[config.mk]
export PLATFORM = asap7
export DESIGN_NAME = branch_predictor
export DESIGN_NICKNAME = d
export VERILOG_FILES = /design/src/rtl/branch_predictor.sv
export SDC_FILE = /design/constraint.sdc
export NUM_CORES = 2
export LEC_CHECK = 0
export ABC_AREA = 1
export BUFFER_PORTS_ARGS = -buffer_cell BUFx2_ASAP7_75t_R
export CAP_MARGIN = 20
export CELL_PAD_IN_SITES_DETAIL_PLACEMENT = 1
export CELL_PAD_IN_SITES_GLOBAL_PLACEMENT = 1
export CORE_MARGIN = 2
export CORE_UTILIZATION = 30
export CORNER = BC
export DETAILED_ROUTE_END_ITERATION = 8
export PLACE_DENSITY_LB_ADDON = 0.08
export SYNTH_ARGS = -nofsm -noshare
export SYNTH_HDL_FRONTEND = slang
export SYNTH_SLANG_ARGS = --single-unit
[constraint.sdc]
# times in ps, capacitances in fF
create_clock -name clk -period 820 [get_ports clk]
set_input_delay 246 -clock clk [delete_from_list [all_inputs] [get_ports clk]]
set_output_delay 246 -clock clk [all_outputs]
set_load 3 [all_outputs]
[src/rtl/branch_predictor.sv]
// Direct-mapped BTB with 2-bit saturating direction counters per entry.
// Lookups are combinational from table state; EX updates train the table one cycle later.
package bp_pkg;
  typedef struct packed {
    logic        is_jump;
    logic        taken;
    logic [31:0] target;
  } upd_req_t;
endpackage

module btb_entry
  import bp_pkg::*;
#(
  parameter int TAG_W = 26
) (
  input  logic             clk,
  input  logic             rst_n,
  input  logic             clr,
  input  logic             sel,
  input  logic [TAG_W-1:0] upd_tag,
  input  upd_req_t         req,
  output logic             valid,
  output logic [TAG_W-1:0] tag,
  output logic [31:0]      target,
  output logic             is_jump,
  output logic [1:0]       ctr
);
  logic hit;
  assign hit = valid && (tag == upd_tag);

  always_ff @(posedge clk or negedge rst_n) begin
    if (!rst_n) begin
      valid   <= 1'b0;
      tag     <= '0;
      target  <= '0;
      is_jump <= 1'b0;
      ctr     <= 2'b00;
    end else if (clr) begin
      valid <= 1'b0;
    end else if (sel) begin
      if (hit) begin
        if (req.taken) begin
          ctr     <= (ctr == 2'b11) ? ctr : ctr + 2'd1;
          target  <= req.target;
          is_jump <= req.is_jump;
        end else begin
          ctr <= (ctr == 2'b00) ? ctr : ctr - 2'd1;
        end
      end else if (req.taken) begin
        // miss-and-taken allocates over whatever alias sat at this index
        valid   <= 1'b1;
        tag     <= upd_tag;
        target  <= req.target;
        is_jump <= req.is_jump;
        ctr     <= 2'b10;
      end
    end
  end
endmodule

module branch_predictor
  import bp_pkg::*;
#(
  parameter int BTB_ENTRIES = 16
) (
  input  logic        clk,
  input  logic        rst_n,
  input  logic [31:0] if_pc,
  output logic        pred_valid,
  output logic        pred_taken,
  output logic [31:0] pred_pc,
  input  logic        upd_valid,
  input  logic [31:0] upd_pc,
  input  logic        upd_is_jump,
  input  logic        upd_taken,
  input  logic [31:0] upd_target,
  input  logic        upd_mispredict,
  input  logic        bp_clear,
  output logic [31:0] stat_branches,
  output logic [31:0] stat_mispredicts
);
  localparam int IDX   = $clog2(BTB_ENTRIES);
  localparam int TAG_W = 30 - IDX;

  logic [BTB_ENTRIES-1:0]            ent_valid, ent_jump;
  logic [BTB_ENTRIES-1:0][TAG_W-1:0] ent_tag;
  logic [BTB_ENTRIES-1:0][31:0]      ent_target;
  logic [BTB_ENTRIES-1:0][1:0]       ent_ctr;

  logic [IDX-1:0]   uidx, lidx;
  logic [TAG_W-1:0] utag, ltag;
  upd_req_t         req;
  logic             hit;
  logic             unused_pc_lsbs;

  assign uidx = upd_pc[IDX+1:2];
  assign utag = upd_pc[31:IDX+2];
  assign lidx = if_pc[IDX+1:2];
  assign ltag = if_pc[31:IDX+2];
  assign req  = '{is_jump: upd_is_jump, taken: upd_taken, target: upd_target};
  assign unused_pc_lsbs = ^{if_pc[1:0], upd_pc[1:0]};

  for (genvar g = 0; g < BTB_ENTRIES; g++) begin : g_ent
    btb_entry #(.TAG_W(TAG_W)) u_ent (
      .clk     (clk),
      .rst_n   (rst_n),
      .clr     (bp_clear),
      .sel     (upd_valid && (uidx == IDX'(g))),
      .upd_tag (utag),
      .req     (req),
      .valid   (ent_valid[g]),
      .tag     (ent_tag[g]),
      .target  (ent_target[g]),
      .is_jump (ent_jump[g]),
      .ctr     (ent_ctr[g])
    );
  end

  // no bypass: a same-cycle update is seen only after the edge
  assign hit        = ent_valid[lidx] && (ent_tag[lidx] == ltag);
  assign pred_valid = hit;
  assign pred_taken = hit && (ent_jump[lidx] || ent_ctr[lidx][1]);
  assign pred_pc    = pred_taken ? ent_target[lidx] : if_pc + 32'd4;

  always_ff @(posedge clk or negedge rst_n) begin
    if (!rst_n) begin
      stat_branches    <= '0;
      stat_mispredicts <= '0;
    end else if (upd_valid) begin
      stat_branches <= stat_branches + 32'd1;
      if (upd_mispredict) stat_mispredicts <= stat_mispredicts + 32'd1;
    end
  end
endmodule

==> reports/qor.yml <==
status:
  status: "complete, but fails checks"
  violations: "negative setup slack"
global_routing:
  grt_first_pass_wirelength_mm: 57.28
  grt_overflow: 0
  grt_start_max_net_pins: 99
  grt_usage_pct: 12.33
  first_global_vias: 72270
timing:
  maxSlewHeadroom_pct: 13.67
  rsz0062_at_grt: "true"
  skew_ps: 11.25
  fin_crit_sh_pct: 102.5
  fin_ws_ps: -20.79
  fmax_mhz: 1189
  setup_tns_ps: -520.7
  setup_viol: 34
  holdWs_ps: 39.19
  fin_crit_ps: 840.8
  slew_violations: 0
  hold_viol: 0
  max_slew.worst_pin.slew_ps: 276.2
setup_path:
  r2r_cells: 9
  cp-start-kind: "input pin"
  critPathMaxStageDelay_ps: 21
  r2r-start: "g_ent[8].u_ent.tag[22]"
  arrival_ps: 595
  r2r-end: "g_ent[8].u_ent.tag[21]"
  crit_required_ps: 574
  cp_max_fo: 6
  path_class: "in -> out"
  cpMostUsedCell: "BUFx12f"
  end_kind: "output port"
  path_cells: "BUFx12f > BUFx6f > BUFx12f > BUFx12f > BUFx12f > NOR2x2 > OAI21x1 > AOI21x1 > OAI21x1 > BUFx3 > AOI21x1 > AOI21x1 > NAND2x1 > NOR2x1 > NAND2x1 > NOR2x1 > NAND2x2 > BUFx6f > BUFx12f > OAI21x1 > NAND2x1 > BUFx3"
  regToRegSetupSlack_ps: 472
  worst_path_max_delay_cell: "BUFx3"
power_and_ir_drop:
  power_switching_mw: 2.264
  p_clk_share_pct: 33.0
  p_int_mw: 4.373
  seq_power_share_pct: 37.2
  p_per_area_nw_per_um2: 5591
  power_leakage_nw: 623.4
  p_comb_share_pct: 29.8
  vdd_drop_max_v: 0.003957
  swShare_pct: 34.11
detailed_routing:
  routed-via-count: 84770
  wl_per_cell_um: 4.268
  drtAntennaViolNets: 0
  drc: 0
  first_pass_iters: 5
  viasPerCell: 8.380
  drtIter0Drc: 1711
  wirelength_mm: 43.17
place:
  place_congestion: 0.6219
  dp_hpwl_mm: 30.58
  dp_slack_ps: -24.74
  port_buffers: 198
layout:
  final_util_pct: 33.89
  layout-drive-gt1-share_pct: 17.27
  final_nets: 9511
  n_antenna_cell: 0
  synthToLayoutAreaGrowth_pct: 12.36
logic_synthesis:
  async_flop_share_pct: 100.0
  syn_area_um2: 1056
  synth_flop_cell: "DFFASRHQNx1"
  ys_seq_area_share_pct: 37.89
  syn_inst: 8163
  ys_warn_count: 1
  syn_area_per_cell_um2: 0.1294
  ys_ff_latch: 1056
  synth_cell_type_count: 44
min_path:
  hold_path_class: "reg -> reg"
  min_from: "g_ent[11].u_ent.ctr[0]"
  holdPathStages: 1
  holdPathEnd: "g_ent[11].u_ent.ctr[0]"
floorplanning:
  dieArea_um2: 4012
  rows: 219
  io_pins: 201
  coreArea_um2: 3503
  die_h_um: 63.34
  die_width_um: 63.34
  start_util_pct: 30.16
clocking:
  cts_tree: "done"
  cts_hold_buf: 0
  clk_pin_slew_ps: 13
  clock_path_buffers: 4
  cts_root_buf: "BUFx16f"
  cts_buffers: 73
  clock_latency_ps: 99
  htree_levels: 3
  clock_sinks: 1056
flow_run:
  cap_viol_max_count: 0
[how the worst max path moves through the flow]
stage,start,end,slack (ps),cells after the start
global placement,if_pc[2],pred_pc[6],-26,19
global route,if_pc[2],pred_pc[6],-29,21
finish,if_pc[2],pred_pc[6],-21,22
detailed placement,if_pc[2],pred_pc[18],-25,19
floorplan,if_pc[2],pred_pc[16],75,18
CTS,if_pc[2],pred_pc[6],-4,21
[Yosys cell counts (54+ instances only)]
cell type | count | area, µm²
OA21x2 | 173 | 17.66
AOI21x1 | 336 | 39.19
OA22x2 | 69 | 10.06
AND2x2 | 138 | 12.07
NAND2x1 | 663 | 58.00
AO22x1 | 85 | 11.15
AOI22x1 | 73 | 10.64
XOR2x2 | 186 | 29.83
OR4x1 | 80 | 8.165
DFFASRHQNx1 | 1056 | 400.3
INVx1 | 942 | 41.20
NOR2x1 | 1404 | 122.8
AND3x1 | 256 | 22.39
AO21x1 | 1039 | 90.89
OAI21x1 | 487 | 56.80
OA211x2 | 80 | 9.331
AND4x1 | 54 | 5.511
NAND3x1 | 98 | 15.72
AND5x1 | 68 | 7.932
BUFx2 | 487 | 35.50
[power groups by stage]
stage / logic, mW / clock network (mW) / registers, mW
6_report: 1.98 / 2.19 / 2.47
5_1_grt: 2.06 / 2.27 / 2.49
4_1_cts: 1.96 / 2.22 / 2.47
3_5_place_dp: 1.94 / 0 / 2.50
3_3_place_gp: 1.93 / 0 / 2.50
2_1_floorplan: 1.57 / 0 / 2.42
[registers in the layout, indices dropped and copies added (netlist names)]
register	cells
g_ent.u_ent.target	512
g_ent.u_ent.tag	416
g_ent.u_ent.ctr	32
stat_branches	32
stat_mispredicts	32
g_ent.u_ent.is_jump	16
g_ent.u_ent.valid	16
[metrics by stage]
stage / cell area [µm²] / power (mW) / std cells
5_1_grt: 1187 / 6.816 / 10120
2_1_floorplan: 1103 / 3.994 / 9218
3_3_place_gp: 1137 / 4.429 / 9928
6_report: 1187 / 6.637 / 10120
4_1_cts: 1182 / 6.641 / 10080
3_5_place_dp: 1137 / 4.442 / 9928
[critical path, delay by kind of cell]
kind | cells | cell delay [ps]
AOI/OAI and AO/OA | 6 | 82
and+or+nand+nor | 7 | 88
buffers and inverters | 9 | 148
[layout make-up]
cell class,count,area (µm²)
Fill cell,19970,2316
Multi-Input combinational cell,5544,566.8
Sequential cell,1056,400.3
Timing Repair Buffer,729,73.12
Tie cell,1056,46.19
Inverter,947,41.90
Clock buffer,108,37.67
Tap cell,659,19.22
Clock inverter,16,1.764
Timing Repair inverter,1,0.1166
[timing repair]
action | in CTS | in global routing
pin swaps | 32 | 22
setup buffers | 22 | 34
hold endpoints to repair | 0 | 0
gates resized for setup | 52 | 43
gates cloned | 5 | 3
endpoints found under the setup margin | 34 | 34
[per-layer routing]
metal / vias up / GRT usage [%] / wire (µm)
M7: - / 0 / 0
M6: 0 / 0 / 1
M5: 2 / 1.932 / 1009
M4: 381 / 2.611 / 3083
M3: 4231 / 25.97 / 21500
M2: 51860 / 29.19 / 17580
M1: 28300 / - / -
[cells in the final DEF (no fill, tap or decap), types with 186 or more instances in the layout]
master,instances
BUFx3,396
OAI21x1,487
TIEHIx1,1056
DFFASRHQNx1,1056
XOR2x2,186
AND3x1,255
AOI21x1,336
INVx1,936
AO21x1,1039
NOR2x1,1387
NAND2x1,651
[cell families (layout without fill, tap and decap cells)]
group	count (synthesis)	after routing	share of synthesized area [%]
AND/OR/NAND/NOR	2861	2861	25.04
AO/OA/AOI/OAI	2446	2446	24.82
buffers and inverters	1562	1801	8.661
flip-flops	1056	1056	37.89
XOR/XNOR	235	235	3.569
adder cells (fa/ha/maj)	2	2	0.02484
other	1	1056	0.004140
Power figures use the tool's default switching activity.
